[src/rtl/jtkicker_dwnld_remap_if.sv]
`default_nettype none
// ---------------------------------------------------------------------------
// jtkicker_dwnld_remap_if : SDRAM write-request channel (request + ack)
// Revision: 1.0
// ---------------------------------------------------------------------------
interface jtkicker_dwnld_remap_if #(
    parameter int AW = 22
);
    logic [AW-1:0] prog_addr;
    logic [7:0]    prog_data;
    logic [1:0]    prog_mask;
    logic          prog_we;
    logic          sdram_ack;

    modport master (
        output prog_addr, prog_data, prog_mask, prog_we,
        input  sdram_ack
    );

    modport slave (
        input  prog_addr, prog_data, prog_mask, prog_we,
        output sdram_ack
    );
endinterface
`default_nettype wire

[src/rtl/jtkicker_dwnld_remap.sv]
`default_nettype none
// ---------------------------------------------------------------------------
// jtkicker_dwnld_remap : ROM download address swizzle, SDRAM/PROM router
//                        with one-entry skid buffer. Optional checksum
//                        enabled by macro JTKICKER_DWNLD_CHK_EN.
// Revision: 1.0
// ---------------------------------------------------------------------------
module jtkicker_dwnld_remap #(
    parameter int          AW         = 22,
    parameter logic [24:0] R1_START   = 25'h1FFFFFF,
    parameter logic [24:0] R2_START   = 25'h1FFFFFF,
    parameter logic [24:0] R3_START   = 25'h1FFFFFF,
    parameter logic [24:0] PROM_START = 25'h1FFFFFF,
    parameter logic [1:0]  MODE0      = 2'd0,
    parameter logic [1:0]  MODE1      = 2'd0,
    parameter logic [1:0]  MODE2      = 2'd0,
    parameter logic [1:0]  MODE3      = 2'd0
) (
    input  wire                    clk,
    input  wire                    rst_n,
    input  wire                    downloading,
    input  wire [24:0]             ioctl_addr,
    input  wire [7:0]              ioctl_dout,
    input  wire                    ioctl_wr,
    jtkicker_dwnld_remap_if.master sdram,
    output logic                   prom_we,
    output logic [10:0]            prom_addr,
    output logic [1:0]             region,
    output logic                   busy,
    output logic                   overrun,
    output logic [7:0]             chk,
    output logic                   chk_valid
);

    function automatic logic [24:0] swizzle(input logic [24:0] a, input logic [1:0] mode);
        logic [24:0] b;
        b = a;
        case (mode)
            2'd1: begin
                b[0]   = ~a[3];
                b[3:1] = a[2:0];
            end
            2'd2: begin
                b[0]   = ~a[3];
                b[1]   = ~a[4];
                b[5:2] = {a[5], a[2:0]};
            end
            2'd3:    b[0] = ~a[0];
            default: b = a;
        endcase
        return b;
    endfunction

    // Decoded form of the incoming byte
    logic [1:0]    in_region;
    logic [1:0]    in_mode;
    logic [24:0]   in_best;
    logic [24:0]   in_b;
    logic [24:0]   in_off;
    logic          in_prom;
    logic [AW-1:0] in_addr;
    logic [1:0]    in_mask;
    logic [10:0]   in_prom_addr;

    always_comb begin
        in_region = 2'd0;
        in_best   = 25'd0;
        if (ioctl_addr >= R1_START && R1_START >= in_best) begin
            in_region = 2'd1;
            in_best   = R1_START;
        end
        if (ioctl_addr >= R2_START && R2_START >= in_best) begin
            in_region = 2'd2;
            in_best   = R2_START;
        end
        if (ioctl_addr >= R3_START && R3_START >= in_best) begin
            in_region = 2'd3;
            in_best   = R3_START;
        end
        case (in_region)
            2'd1:    in_mode = MODE1;
            2'd2:    in_mode = MODE2;
            2'd3:    in_mode = MODE3;
            default: in_mode = MODE0;
        endcase
        in_b         = swizzle(ioctl_addr, in_mode);
        in_addr      = AW'(in_b >> 1);
        in_mask      = in_b[0] ? 2'b01 : 2'b10;
        in_prom      = ioctl_addr >= PROM_START;
        in_off       = ioctl_addr - PROM_START;
        in_prom_addr = 11'(in_off);
    end

    logic          prog_we_q,   prog_we_d;
    logic [AW-1:0] prog_addr_q, prog_addr_d;
    logic [7:0]    prog_data_q, prog_data_d;
    logic [1:0]    prog_mask_q, prog_mask_d;
    logic [1:0]    region_q,    region_d;
    logic          prom_we_q,   prom_we_d;
    logic [10:0]   prom_addr_q, prom_addr_d;
    logic          overrun_q,   overrun_d;
    logic          skid_full_q, skid_full_d;
    logic          skid_prom_q, skid_prom_d;
    logic [AW-1:0] skid_addr_q, skid_addr_d;
    logic [7:0]    skid_data_q, skid_data_d;
    logic [1:0]    skid_mask_q, skid_mask_d;
    logic [1:0]    skid_region_q, skid_region_d;
    logic [10:0]   skid_paddr_q,  skid_paddr_d;

    logic w_in, w_free, w_load, w_to_skid, w_drop, w_accept;

    // The output stage can take a new entry when idle or being acked this cycle;
    // the skid entry is older than any incoming byte so it always goes first.
    always_comb begin
        w_in      = downloading & ioctl_wr;
        w_free    = ~prog_we_q | sdram.sdram_ack;
        w_load    = w_free & (skid_full_q | w_in);
        w_to_skid = w_in & (w_free ? skid_full_q : ~skid_full_q);
        w_drop    = w_in & ~w_free & skid_full_q;
        w_accept  = w_in & ~w_drop;

        prog_we_d     = prog_we_q & ~w_free;
        prog_addr_d   = prog_addr_q;
        prog_data_d   = prog_data_q;
        prog_mask_d   = prog_mask_q;
        region_d      = region_q;
        prom_we_d     = 1'b0;
        prom_addr_d   = prom_addr_q;
        overrun_d     = overrun_q | w_drop;
        skid_full_d   = w_to_skid | (skid_full_q & ~w_free);
        skid_prom_d   = skid_prom_q;
        skid_addr_d   = skid_addr_q;
        skid_data_d   = skid_data_q;
        skid_mask_d   = skid_mask_q;
        skid_region_d = skid_region_q;
        skid_paddr_d  = skid_paddr_q;

        if (w_load) begin
            if (skid_full_q ? skid_prom_q : in_prom) begin
                prom_we_d   = 1'b1;
                prom_addr_d = skid_full_q ? skid_paddr_q : in_prom_addr;
                prog_data_d = skid_full_q ? skid_data_q  : ioctl_dout;
            end else begin
                prog_we_d   = 1'b1;
                prog_addr_d = skid_full_q ? skid_addr_q   : in_addr;
                prog_data_d = skid_full_q ? skid_data_q   : ioctl_dout;
                prog_mask_d = skid_full_q ? skid_mask_q   : in_mask;
                region_d    = skid_full_q ? skid_region_q : in_region;
            end
        end
        if (w_to_skid) begin
            skid_prom_d   = in_prom;
            skid_addr_d   = in_addr;
            skid_data_d   = ioctl_dout;
            skid_mask_d   = in_mask;
            skid_region_d = in_region;
            skid_paddr_d  = in_prom_addr;
        end
    end

    always_ff @(posedge clk or negedge rst_n) begin
        if (!rst_n) begin
            prog_we_q     <= 1'b0;
            prog_addr_q   <= '0;
            prog_data_q   <= 8'd0;
            prog_mask_q   <= 2'b11;
            region_q      <= 2'd0;
            prom_we_q     <= 1'b0;
            prom_addr_q   <= 11'd0;
            overrun_q     <= 1'b0;
            skid_full_q   <= 1'b0;
            skid_prom_q   <= 1'b0;
            skid_addr_q   <= '0;
            skid_data_q   <= 8'd0;
            skid_mask_q   <= 2'b11;
            skid_region_q <= 2'd0;
            skid_paddr_q  <= 11'd0;
        end else begin
            prog_we_q     <= prog_we_d;
            prog_addr_q   <= prog_addr_d;
            prog_data_q   <= prog_data_d;
            prog_mask_q   <= prog_mask_d;
            region_q      <= region_d;
            prom_we_q     <= prom_we_d;
            prom_addr_q   <= prom_addr_d;
            overrun_q     <= overrun_d;
            skid_full_q   <= skid_full_d;
            skid_prom_q   <= skid_prom_d;
            skid_addr_q   <= skid_addr_d;
            skid_data_q   <= skid_data_d;
            skid_mask_q   <= skid_mask_d;
            skid_region_q <= skid_region_d;
            skid_paddr_q  <= skid_paddr_d;
        end
    end

    assign sdram.prog_we   = prog_we_q;
    assign sdram.prog_addr = prog_addr_q;
    assign sdram.prog_data = prog_data_q;
    assign sdram.prog_mask = prog_mask_q;
    assign prom_we         = prom_we_q;
    assign prom_addr       = prom_addr_q;
    assign region          = region_q;
    assign overrun         = overrun_q;
    assign busy            = prog_we_q | skid_full_q;

`ifdef JTKICKER_DWNLD_CHK_EN
    logic       dl_q,        dl_d;
    logic       active_q,    active_d;
    logic [7:0] chk_q,       chk_d;
    logic       chk_valid_q, chk_valid_d;
    logic       w_rise;

    // active_q marks a download whose checksum has not yet been published
    always_comb begin
        w_rise      = downloading & ~dl_q;
        dl_d        = downloading;
        chk_d       = chk_q;
        active_d    = active_q | downloading;
        chk_valid_d = chk_valid_q;
        if (w_rise) begin
            chk_d       = w_accept ? ioctl_dout : 8'd0;
            chk_valid_d = 1'b0;
        end else if (w_accept) begin
            chk_d = chk_q + ioctl_dout;
        end
        if (!w_rise && active_q && !downloading && !busy) begin
            chk_valid_d = 1'b1;
            active_d    = 1'b0;
        end
    end

    always_ff @(posedge clk or negedge rst_n) begin
        if (!rst_n) begin
            dl_q        <= 1'b0;
            active_q    <= 1'b0;
            chk_q       <= 8'd0;
            chk_valid_q <= 1'b0;
        end else begin
            dl_q        <= dl_d;
            active_q    <= active_d;
            chk_q       <= chk_d;
            chk_valid_q <= chk_valid_d;
        end
    end

    assign chk       = chk_q;
    assign chk_valid = chk_valid_q;
`else
    assign chk       = 8'd0;
    assign chk_valid = 1'b0;
`endif

endmodule
`default_nettype wire

[src/flat_wrapper.sv]
// flat-port wrapper written by rule: the top's interface ports become plain ports
module jtkicker_dwnld_remap_flat 
#(
    parameter int          AW         = 22,
    parameter logic [24:0] R1_START   = 25'h1FFFFFF,
    parameter logic [24:0] R2_START   = 25'h1FFFFFF,
    parameter logic [24:0] R3_START   = 25'h1FFFFFF,
    parameter logic [24:0] PROM_START = 25'h1FFFFFF,
    parameter logic [1:0]  MODE0      = 2'd0,
    parameter logic [1:0]  MODE1      = 2'd0,
    parameter logic [1:0]  MODE2      = 2'd0,
    parameter logic [1:0]  MODE3      = 2'd0
)
  (clk, rst_n, downloading, ioctl_addr, ioctl_dout, ioctl_wr, prom_we, prom_addr, region, busy, overrun, chk, chk_valid, sdram_prog_addr, sdram_prog_data, sdram_prog_mask, sdram_prog_we, sdram_sdram_ack);
  jtkicker_dwnld_remap_if #(.AW(AW)) sdram_i ();
  input  wire clk;
  input  wire rst_n;
  input  wire downloading;
  input  wire [24:0] ioctl_addr;
  input  wire [7:0] ioctl_dout;
  input  wire ioctl_wr;
  output logic prom_we;
  output logic [10:0] prom_addr;
  output logic [1:0] region;
  output logic busy;
  output logic overrun;
  output logic [7:0] chk;
  output logic chk_valid;
  output wire logic [$bits(sdram_i.prog_addr)-1:0] sdram_prog_addr;
  output wire logic [$bits(sdram_i.prog_data)-1:0] sdram_prog_data;
  output wire logic [$bits(sdram_i.prog_mask)-1:0] sdram_prog_mask;
  output wire logic [$bits(sdram_i.prog_we)-1:0] sdram_prog_we;
  input wire logic [$bits(sdram_i.sdram_ack)-1:0] sdram_sdram_ack;
  assign sdram_prog_addr = sdram_i.prog_addr;
  assign sdram_prog_data = sdram_i.prog_data;
  assign sdram_prog_mask = sdram_i.prog_mask;
  assign sdram_prog_we = sdram_i.prog_we;
  assign sdram_i.sdram_ack = sdram_sdram_ack;
  jtkicker_dwnld_remap #(.AW(AW), .R1_START(R1_START), .R2_START(R2_START), .R3_START(R3_START), .PROM_START(PROM_START), .MODE0(MODE0), .MODE1(MODE1), .MODE2(MODE2), .MODE3(MODE3)) u_core (.clk(clk), .rst_n(rst_n), .downloading(downloading), .ioctl_addr(ioctl_addr), .ioctl_dout(ioctl_dout), .ioctl_wr(ioctl_wr), .sdram(sdram_i), .prom_we(prom_we), .prom_addr(prom_addr), .region(region), .busy(busy), .overrun(overrun), .chk(chk), .chk_valid(chk_valid));
endmodule
[config.mk]
export PLATFORM = ihp-sg13g2
export DESIGN_NAME = jtkicker_dwnld_remap_flat
export DESIGN_NICKNAME = d
export VERILOG_FILES = /design/src/rtl/jtkicker_dwnld_remap_if.sv /design/src/rtl/jtkicker_dwnld_remap.sv /design/src/flat_wrapper.sv
export SDC_FILE = /design/constraint.sdc
export NUM_CORES = 1
export LEC_CHECK = 0
export BUFFER_PORTS_ARGS = -buffer_cell sg13g2_buf_2
export CAP_MARGIN = 10
export CELL_PAD_IN_SITES_DETAIL_PLACEMENT = 1
export CELL_PAD_IN_SITES_GLOBAL_PLACEMENT = 2
export CORE_MARGIN = 24
export CORE_UTILIZATION = 25
export DETAILED_ROUTE_END_ITERATION = 12
export GPL_ROUTABILITY_DRIVEN = 0
export PLACE_DENSITY_LB_ADDON = 0.12
export SLEW_MARGIN = 20
export SYNTH_ARGS = -nofsm -noshare
export SYNTH_HDL_FRONTEND = slang
export SYNTH_SLANG_ARGS = --single-unit
[constraint.sdc]
create_clock -name clk -period 3.02 [get_ports clk]
set_clock_uncertainty 0.1 [all_clocks]
set_input_delay 0.604 -clock clk [delete_from_list [all_inputs] [get_ports clk]]
set_output_delay 0.604 -clock clk [all_outputs]
set_load 0.005 [all_outputs]
# Word-level counts from Yosys, hierarchy flattened
# Index checks and enable logic that the tools add are counted.
dict set report totals {
  latchBits 0
  ff_bits 95
  romBits 0
  in_bits 38
  n_memories 0
  mem_bits_rw 0
  elab_cells 48
  output_inout_bits 58
}
dict set report op_classes {
  muxes 13
  eq_ne 0
  bitwise_logic 16
  shift 0
  multipliers 0
  n_addsub 1
  reduce_logical 2
  n_div 0
  magnitude_cmp 1
}
# cell count
set op_table {}
lappend op_table {{$ge A25 B25 Y1 const B} 1}
lappend op_table {{$mux W22} 1}
lappend op_table {{$mux W11} 1}
lappend op_table {{$sub A11 B11 Y11 const B} 1}
lappend op_table {{$mux W2} 4}
lappend op_table {{$mux W8} 1}
lappend op_table {{$and A1 B1 Y1} 7}
lappend op_table {{$mux W1} 6}
lappend op_table {{$or A1 B1 Y1} 5}
lappend op_table {{$not A1 Y1} 4}
lappend op_table {{$reduce_and A2 Y1} 2}

# Logic depth before layout (Yosys ltp)
# Gate-level depths: netlist of the first run.
dict set report depth {
  ltp_word 6
  depth_mapped 8
  depth_no_buf 5
}

# Worst setup path before layout of the first run
# No wires, ideal clock.
dict set report synth_path {
  path_type {input to register}
  start {in ioctl_addr[1]}
  end {reg u_core.prog_mask_q[0], in the netlist u_core.sdram.prog_mask[0]}
  n_path_buf 2
  slack_ns 1.381
  t_arrival_ns 1.417
  required_ns 2.798
  setup_time_ns 0.122
  path_stages 7
  path_cell_list {nand4_1 > nor4_2 > a22oi_1 > nand2_2 > buf_8 > buf_16 > mux2_1}
}
dict set report synth_between {
  elab_chain_cells 4
}
# element line_no
set synth_rtl {}
lappend synth_rtl {{from (decl)} flat_wrapper.sv:19} ;# input wire [24:0] ioctl_addr;
lappend synth_rtl {{$ge A25 B25 Y1} jtkicker_dwnld_remap.sv:89} ;# in_prom = ioctl_addr >= PROM_START;
lappend synth_rtl {{$mux W1} jtkicker_dwnld_remap.sv:139} ;# if (skid_full_q ? skid_prom_q : in_prom) begin
lappend synth_rtl {{$not A1 Y1 (no source line)} --}
lappend synth_rtl {{$reduce_and A2 Y1 (no source line)} --}
lappend synth_rtl {{to (signal assigned)} jtkicker_dwnld_remap.sv:182} ;# prog_mask_q <= prog_mask_d;
lappend synth_rtl {{to (decl)} jtkicker_dwnld_remap.sv:97} ;# logic [1:0] prog_mask_q, prog_mask_d;
# Every way passes these cells.
# A chain may end at the register's enable or synchronous reset.

# Worst setup path after layout of the first run
dict set report layout_path {
  start {in ioctl_addr[15]}
  end {reg u_core.prog_addr_q[4], in the netlist u_core.sdram.prog_addr[4]}
}
dict set report layout_between {
  elab_chain_cells 4
}
# element line_no
set layout_rtl {}
lappend layout_rtl {{$ge A25 B25 Y1} jtkicker_dwnld_remap.sv:89}
lappend layout_rtl {{$mux W1} jtkicker_dwnld_remap.sv:139}
lappend layout_rtl {{$not A1 Y1 (no source line)} --}
lappend layout_rtl {{$reduce_and A2 Y1 (no source line)} --}
lappend layout_rtl {{to (signal assigned)} jtkicker_dwnld_remap.sv:180} ;# prog_addr_q <= prog_addr_d;
lappend layout_rtl {{to (decl)} jtkicker_dwnld_remap.sv:95} ;# logic [AW-1:0] prog_addr_q, prog_addr_d;
# Every way passes these cells.

==> results.toml, run 1 <==
[clocking]
cts_hold_repair.buffers = 0
cts_resized = 0
cts_tree = "built"
insertion_delay_ns = 0.30
post-cts-setup-buffers = 0
cts_made_buffers = 17
ctsLongestPathBuffers = 2
numClockSinks = 92
clkTransAtPathRegs_ns = 0.03
cts-root-buf = "buf_8"
h-tree-depth = 4

[timing]
final.min_clock_period_ns = 1.88
fin_hold_ws_ns = 0.195
drv_fanout = 1
relSlewSlack_pct = 89.4
min_period_over_period_pct = 62.2
final_max_slew_viol_count = 0
tns_ns = 0
setup_violations = 0
hold_violations = 0
fmax_mhz = 533
worst_pin_slew_ns = 0.265
rsz0062_at_grt = "false"

[synth]
synth-seq-area-share_pct = 58.6
synth.distinct_cells = 30
ys_seq_elements = 92
synth_warnings = 1
avgSynthCellArea_sq_um = 22.4
synth_cells = 344
netlist_area_sq_um = 7690

[global_route]
grt_max_degree = 17
gr-total-overflow = 0
grt_usage_pct = 4.55
grt_pass1_wl_um = 24900
antenna_found_initial = 0
grt_pass1_vias = 3359

[outcome]
violations = "fanout limit"
outcome = "finished with violations"

[run]
cap_viol_max_count = 0

[place]
dp_hpwl_um = 12900
port_buffers = 86
placed_cell_area_sq_um = 8470

[critical_path]
slowest_stage = "buf_1"
cp_common_cell = "buf_2"
crit_chain = "buf_2 > nand4_1 > nor4_2 > a22oi_1 > nand2_2 > buf_2 > buf_1 > mux2_1"
cp.required_ns = 3.11
critical_path_buf_inv_count = 3
cp.arrival_ns = 1.96
setup.worst_path.end_class = "flip-flop"
r2r_cells = 6
crit_path_max_fanout = 8
worstSetupPathType = "input port to flip-flop"
r2r_end = "u_core.prom_addr[3]"
r2r-start = "u_core.skid_full_q"
r2r_setup_slack_ns = 1.23
cpPeakStageDelay_ns = 0.24
start_kind = "input port"
cpLargestDelayFamily = "simple AND/OR/NAND/NOR gates"

[pwr]
ir_worst_vdd_mv = 2.50
p_per_area_nw_per_um2 = 408
leakagePower_nw = 1320

[finish]
fin_nets = 503
utilization_pct = 31.0
layout-drive-gt1-share_pct = 24.4
syn_to_final_growth_pct = 20.1
fin_area_sq_um = 9240
antennaDiodeCount = 0

[die]
row_count = 45
num_tap_cells = 0
die_area_sq_um = 49900
die_h_um = 223
initial_core_util_pct = 25.8
core_area_sq_um = 29800
die_w_um = 223
pin_count = 96

[worst_hold_path]
hold_end = "u_core.overrun"
hp-class = "flip-flop to flip-flop"
hold_start = "u_core.overrun"
hold_path_depth = 1

[detailed_routing]
routedWlPerCell_um = 35.2
routed_wl_um = 16400
drt_iter0_drc = 63
post-route-drc-count = 0
viasPerCell = 5.94
routed-via-count = 2774
antenna_left = 0
drt-pass1-iter-count = 4
## kinds of logic after synthesis
family,count (synthesis),share of synthesized area [%]
flops,92,58.6
mux,88,20.8
xor+xnor,11,2.07
buf+inv,36,4.83
simple gates,71,8.16
other cells,1,0.0943
compound gates,45,5.42
## registers in the layout, indices dropped and copies added (netlist names), 2 cells and up
register / flops
u_core.sdram.prog_addr: 22
u_core.skid_mask_q: 2
u_core.skid_addr_q: 22
u_core.skid_data_q: 8
u_core.prom_addr: 11
u_core.sdram.prog_data: 8
u_core.skid_paddr_q: 11
u_core.sdram.prog_mask: 2
## placed cells by master, fill, tap and decap left out, types with 7 or more instances in the layout
cell type and instances:
tielo 9, nor2b_1 8, inv_1 10, dfrbpq_1 92, xor2_1 7, buf_2 88
nand4_1 7, nand2_1 16, nor2_1 23, a21oi_1 30, buf_16 16, o21ai_1 12
buf_1 36, mux2_1 84
## through the flow
step	power [mW]	instances	setup WS (ns)
5_1_grt	3.93	467	1.00
3_3_place_gp	2.62	446	0.835
4_1_cts	3.82	467	1.12
2_1_floorplan	2.42	352	1.38
3_5_place_dp	2.63	446	0.769
6_report	3.77	467	1.14
## cell type report
type,count,area (sq um)
clock buffers,17,749
clock inverters,4,21.8
fillers,2033,20600
inverters,6,32.7
multi-input cells,215,2810
flip-flops and latches,92,4510
tie cells,9,65.3
repair buffers,124,1060
## power by group
| part | internal [mW] | switching, mW |
|---|---|---|
| logic | 0.249 | 0.162 |
| clock network | 0.797 | 0.375 |
| registers | 2.08 | 0.108 |
## synth_stat cells
master / number / area [sq um]
nor2b_2: 1 / 12.7
buf_16: 2 / 90.7
inv_1: 6 / 32.7
a21oi_1: 30 / 272
and3_1: 1 / 12.7
mux2_1: 84 / 1520
nor2b_1: 8 / 72.6
nand2b_1: 2 / 18.1
o21ai_1: 12 / 109
and4_1: 1 / 14.5
a21o_1: 2 / 25.4
buf_8: 2 / 47.2
nand4_1: 7 / 76.2
and2_1: 2 / 18.1
buf_1: 19 / 138
buf_2: 7 / 63.5
nand2_2: 1 / 10.9
mux2_2: 4 / 79.8
nor2_1: 23 / 167
a22oi_1: 1 / 10.8
nor4_2: 2 / 43.5
nand2_1: 16 / 116
dfrbpq_1: 92 / 4510
or2_1: 1 / 9.07
tielo: 1 / 7.26
xor2_1: 7 / 102
nor2_2: 1 / 10.9
nor3_1: 1 / 9.07
nand3_1: 4 / 36.3
xnor2_1: 4 / 58.1
## how the worst max path moves through the flow
stage | endpoint | start | slack, ns | cells after the start
floorplan | u_core.sdram.prog_mask[0] | ioctl_addr[1] | 1.38 | 7
global placement | u_core.prom_addr[8] | ioctl_addr[15] | 0.83 | 7
detailed placement | u_core.sdram.prog_addr[3] | ioctl_addr[15] | 0.77 | 8
CTS | u_core.sdram.prog_addr[5] | ioctl_addr[15] | 1.12 | 8
global route | u_core.skid_paddr_q[5] | u_core.skid_full_q | 1.00 | 8
finish | u_core.sdram.prog_addr[4] | ioctl_addr[15] | 1.14 | 8
## per-layer routing
metal / GRT usage [%] / vias up / wire (um)
Metal5: 0 / - / 0
Metal4: 0 / 0 / 29
Metal3: 7.91 / 3 / 7920
Metal2: 10.5 / 1273 / 8500
Metal1: - / 1498 / -
(Power assumes the default switching activity.)
==> run 2: changes to the inputs <==
==> constraint.sdc (replaced) <==
create_clock -name clk -period 1.8 [get_ports clk]
set_clock_uncertainty 0.1 [all_clocks]
set_input_delay 0.36 -clock clk [delete_from_list [all_inputs] [get_ports clk]]
set_output_delay 0.36 -clock clk [all_outputs]
set_load 0.005 [all_outputs]
==> run 2 against run 1 <==
Effect of this change:
- the flow still finishes with violations (fanout limit)
- power increased by 68%
- clock power increased by 68%
- clock-buffer cell count unchanged
- highest routed layer unchanged
- combinational power increased by 73%
==> results.toml, run 2 (synthesis gave the netlist of run 1 again) <==
[critical_path]
cp.arrival_ns = 0.98
start_kind = "flip-flop"
crit_path_max_fanout = 7
worstSetupPathType = "flip-flop to primary output"
setup.worst_path.end_class = "primary output"
cp.required_ns = 1.34

[global_route]
grt_usage_pct = 4.52
metal3_usage_pct = 7.78
top_usage_layer = "Metal2"
gr-total-overflow = 0
grt_pass1_wl_um = 24900
grt_pass1_vias = 3430
antenna_found_initial = 0
grt_use_metal2_pct = 10.5
grt_max_degree = 17
grt_util_metal4_pct = 0

[outcome]
violations = "fanout limit"
outcome = "finished with violations"

[pwr]
p_per_area_nw_per_um2 = 669
power_mw = 6.34
swShare_pct = 17.1
combPwrFrac_pct = 11.2
intPower_mw = 5.25
power_switching_mw = 1.09
clkPwrFrac_pct = 31.1
pwr-share-seq_pct = 57.7
ir_worst_vdd_mv = 13.1
leakagePower_nw = 1290

[timing]
fmax_mhz = 692
hold_violations = 0
final.min_clock_period_ns = 1.44
fin_hold_ws_ns = 0.163
min_period_over_period_pct = 80.2
setup_violations = 0
tns_ns = 0
worst_pin_slew_ns = 0.250
rsz0062_at_grt = "false"
drv_fanout = 1
relSlewSlack_pct = 90.0
final_max_slew_viol_count = 0

[clocking]
ctsLongestPathBuffers = 2
clkTransAtPathRegs_ns = 0.03
cts_resized = 0
numClockSinks = 92
h-tree-depth = 4
cts_tree = "built"
cts_hold_repair.buffers = 0
post-cts-setup-buffers = 0
cts-root-buf = "buf_8"
insertion_delay_ns = 0.30
cts_made_buffers = 17

[place]
placed_cell_area_sq_um = 8700
dp_hpwl_um = 13100
port_buffers = 86

[finish]
layout-drive-gt1-share_pct = 25.0
final_common_cell = "dfrbpq_1"
fin_nets = 524
fin_area_sq_um = 9470
final_cell_mix = "dfrbpq_1, buf_2, mux2_1"
antennaDiodeCount = 0
syn_to_final_growth_pct = 23.1

[die]
die_h_um = 223
core_area_sq_um = 29800
die_area_sq_um = 49900
row_count = 45
pin_count = 96
initial_core_util_pct = 25.8
die_w_um = 223
num_tap_cells = 0

[detailed_routing]
antenna_left = 0
drt-pass1-iter-count = 4
drt_iter0_drc = 72
post-route-drc-count = 0
routedWlPerCell_um = 33.3
viasPerCell = 5.92
routed-via-count = 2887
routed_wl_um = 16300

[worst_hold_path]
hp-class = "input port to flip-flop"

[run]
cap_viol_max_count = 0
run 2: final timing paths:
check / startpoint / to / slack, ns / cells past startpoint
setup / recovery: u_core.skid_full_q / busy / 0.36 / 3
hold / removal: ioctl_dout[3] / u_core.skid_data_q[3] / 0.16 / 2
setup reg to reg: u_core.skid_full_q / u_core.skid_addr_q[11] / 0.46 / 6
hold reg to reg: u_core.overrun / u_core.overrun / 0.19 / 1
max in group asynchronous: rst_n / u_core.prom_addr[4] / 0.52 / 5
min in group asynchronous: rst_n / u_core.skid_addr_q[7] / 0.22 / 1
run 2: final cells by class:
type,instances,area [sq um]
multi-input cells,215,2810
inverters,6,32.7
clock inverters,4,21.8
repair buffers,145,1290
fillers,2074,20300
flip-flops and latches,92,4510
clock buffers,17,749
tie cells,9,65.3
run 2: metal layers:
metal / vias up / routed length [um]
Metal1: 1542 / -
Metal2: 1343 / 8450
Metal3: 2 / 7820
Metal4: 0 / 2
Metal5: - / 0
run 2: per-stage QoR:
stage	std cells	setup WS (ns)	utilization [%]
4_1_cts	488	0.303	31.8
3_5_place_dp	467	0.0286	29.2
2_1_floorplan	352	0.405	-
3_3_place_gp	465	0.0292	29.1
5_1_grt	488	0.233	31.8
6_report	488	0.356	31.8
run 2: critical path, cell delays in order, from the launching register on:
cell and delay, ns:
dfrbpq_1 0.26, buf_1 0.22, or2_1 0.13, buf_2 0.08
run 2: power by group through the flow:
stage          sequential [mW]  clock [mW]  combinational (mW)
2_1_floorplan             3.64           0               0.414
3_3_place_gp              3.68           0               0.723
3_5_place_dp              3.69           0               0.731
4_1_cts                   3.67        2.02               0.736
5_1_grt                   3.71        2.09               0.800
6_report                  3.66        1.97               0.709
==> run 3: changes to the inputs <==
==> constraint.sdc (replaced) <==
create_clock -name clk -period 1.4 [get_ports clk]
set_clock_uncertainty 0.1 [all_clocks]
set_input_delay 0.28 -clock clk [delete_from_list [all_inputs] [get_ports clk]]
set_output_delay 0.28 -clock clk [all_outputs]
set_load 0.005 [all_outputs]
==> run 3 against run 2 <==
Effect of this change:
- utilization grew 1.7 points
- via count increased by 2.3%
- flip-flop and latch count unchanged
- die area did not move
- routed wire length rose by 2.9%
- critical path type unchanged
- sequential power increased by 29%
- clock power up 27%
- the flow still finishes with violations (fanout limit)
- global-route usage is 0.080 points higher
==> results.toml, run 3 (synthesis gave the netlist of run 1 again) <==
[die]
die_h_um = 223
num_tap_cells = 0
pin_count = 96
die_area_sq_um = 49900
core_area_sq_um = 29800
initial_core_util_pct = 25.8
row_count = 45
die_w_um = 223

[timing]
fin_hold_ws_ns = 0.0806
hold_violations = 0
worst_pin_slew_ns = 0.239
final_max_slew_viol_count = 0
fmax_mhz = 755
relSlewSlack_pct = 90.5
final.min_clock_period_ns = 1.32
min_period_over_period_pct = 94.6
setup_violations = 0
fin_ws_ns = 0.0753
drv_fanout = 1

[critical_path]
setup.worst_path.end_class = "primary output"
cpPeakStageDelay_ns = 0.20
start_kind = "flip-flop"
cp.arrival_ns = 0.94
cp.required_ns = 1.02
worstSetupPathType = "flip-flop to primary output"
crit_path_max_fanout = 8
slowest_stage = "dfrbpq_2"
crit_chain = "buf_8 > buf_4 > buf_1 > or2_1 > buf_2"

[detailed_routing]
routed-via-count = 2954
drt_iter0_drc = 58
drt-pass1-iter-count = 4
antenna_left = 0
wirelength_metal2_um = 8810
routedWlPerCell_um = 31.8
routed_wl_um = 16700
route.metal3.wl_um = 7870
viasPerCell = 5.61
post-route-drc-count = 0
wl_metal4_um = 64

[place]
port_buffers = 86
pre_cts_ws_ns = -0.360
placed_cell_area_sq_um = 9080
dp_hpwl_um = 13600

[clocking]
clkTransAtPathRegs_ns = 0.03
cts-root-buf = "buf_8"
cts_hold_repair.buffers = 0
numClockSinks = 92
cts_tree = "built"
insertion_delay_ns = 0.30
h-tree-depth = 4
cts_made_buffers = 17
ctsLongestPathBuffers = 2

[global_route]
gr-total-overflow = 0
grt_max_degree = 17
grt_pass1_wl_um = 25500
grt_pass1_vias = 3539
antenna_found_initial = 0
grt_usage_pct = 4.60

[finish]
utilization_pct = 33.5
antennaDiodeCount = 0
final_cell_mix = "buf_2, dfrbpq_1, mux2_1"
fin_area_sq_um = 9970
fin_nets = 563
final_common_cell = "buf_2"
syn_to_final_growth_pct = 29.6
layout-drive-gt1-share_pct = 26.8
fill_cells = 2051

[worst_hold_path]
hp-class = "input port to flip-flop"

[outcome]
outcome = "finished with violations"
violations = "fanout limit"

[pwr]
p_per_area_nw_per_um2 = 819
leakagePower_nw = 1270
ir_worst_vdd_mv = 4.78

[run]
cap_viol_max_count = 0
## run 3: cell count changes in the layout (fill, tap and decap cells not counted)
cell      change
buf_1        +21
buf_16        +2
buf_2         +7
buf_4         +2
buf_8         +7
dfrbpq_1      -1
dfrbpq_2      +1
## run 3: final timing paths
path | startpoint | end | slack, ns | cells after the start
worst min-delay path | ioctl_dout[3] | u_core.skid_data_q[3] | 0.08 | 2
worst max-delay path | u_core.skid_full_q | busy | 0.08 | 5
worst min register to register | u_core.overrun | u_core.overrun | 0.19 | 1
worst max register to register | u_core.skid_full_q | u_core.prom_addr[9] | 0.13 | 7
max in group asynchronous | rst_n | u_core.prom_addr[2] | 0.67 | 3
min in group asynchronous | rst_n | u_core.sdram.prog_addr[9] | 0.16 | 2
## run 3: critical path, delay by kind of cell (launching register included)
family | cells | cell delay (ns)
buffers and inverters | 4 | 0.34
flip-flops | 1 | 0.20
AND/OR/NAND/NOR | 1 | 0.11
## run 3: power breakdown
part,internal [mW],total (mW),switching [mW]
combinational,0.594,0.957,0.362
sequential,4.48,4.71,0.228
clock,1.72,2.50,0.786
total,6.79,8.17,1.38
## run 3: what timing repair did
item / 4_1_cts / 5_1_grt
setup endpoints to repair: 11 / 33
setup buffers: 1 / 3
endpoints found under the hold margin: 0 / 0
pin swaps: 3 / 3
gates resized for setup: 4 / 5
## run 3: through the flow
step	TNS, ns	power [mW]	instances
2_1_floorplan	0	5.21	352
6_report	0	8.17	527
4_1_cts	0	8.29	524
5_1_grt	-0.0104	8.52	527
3_3_place_gp	-9.69	5.70	502
3_5_place_dp	-10.75	5.73	502
## run 3: cell type report
class	count	area (sq um)	share of cell area (%)
multi-input cells	215	2810	28.2
clock buffers	17	749	7.51
flip-flops and latches	92	4510	45.2
inverters	6	32.7	0.327
tie cells	9	65.3	0.655
clock inverters	4	21.8	0.218
repair buffers	184	1790	17.9
## run 3: routing by layer
layer	share of wire [%]	track usage, %
Metal3	47	7.93
Metal5	0	0
Metal4	0.38	0
Metal2	53	10.7
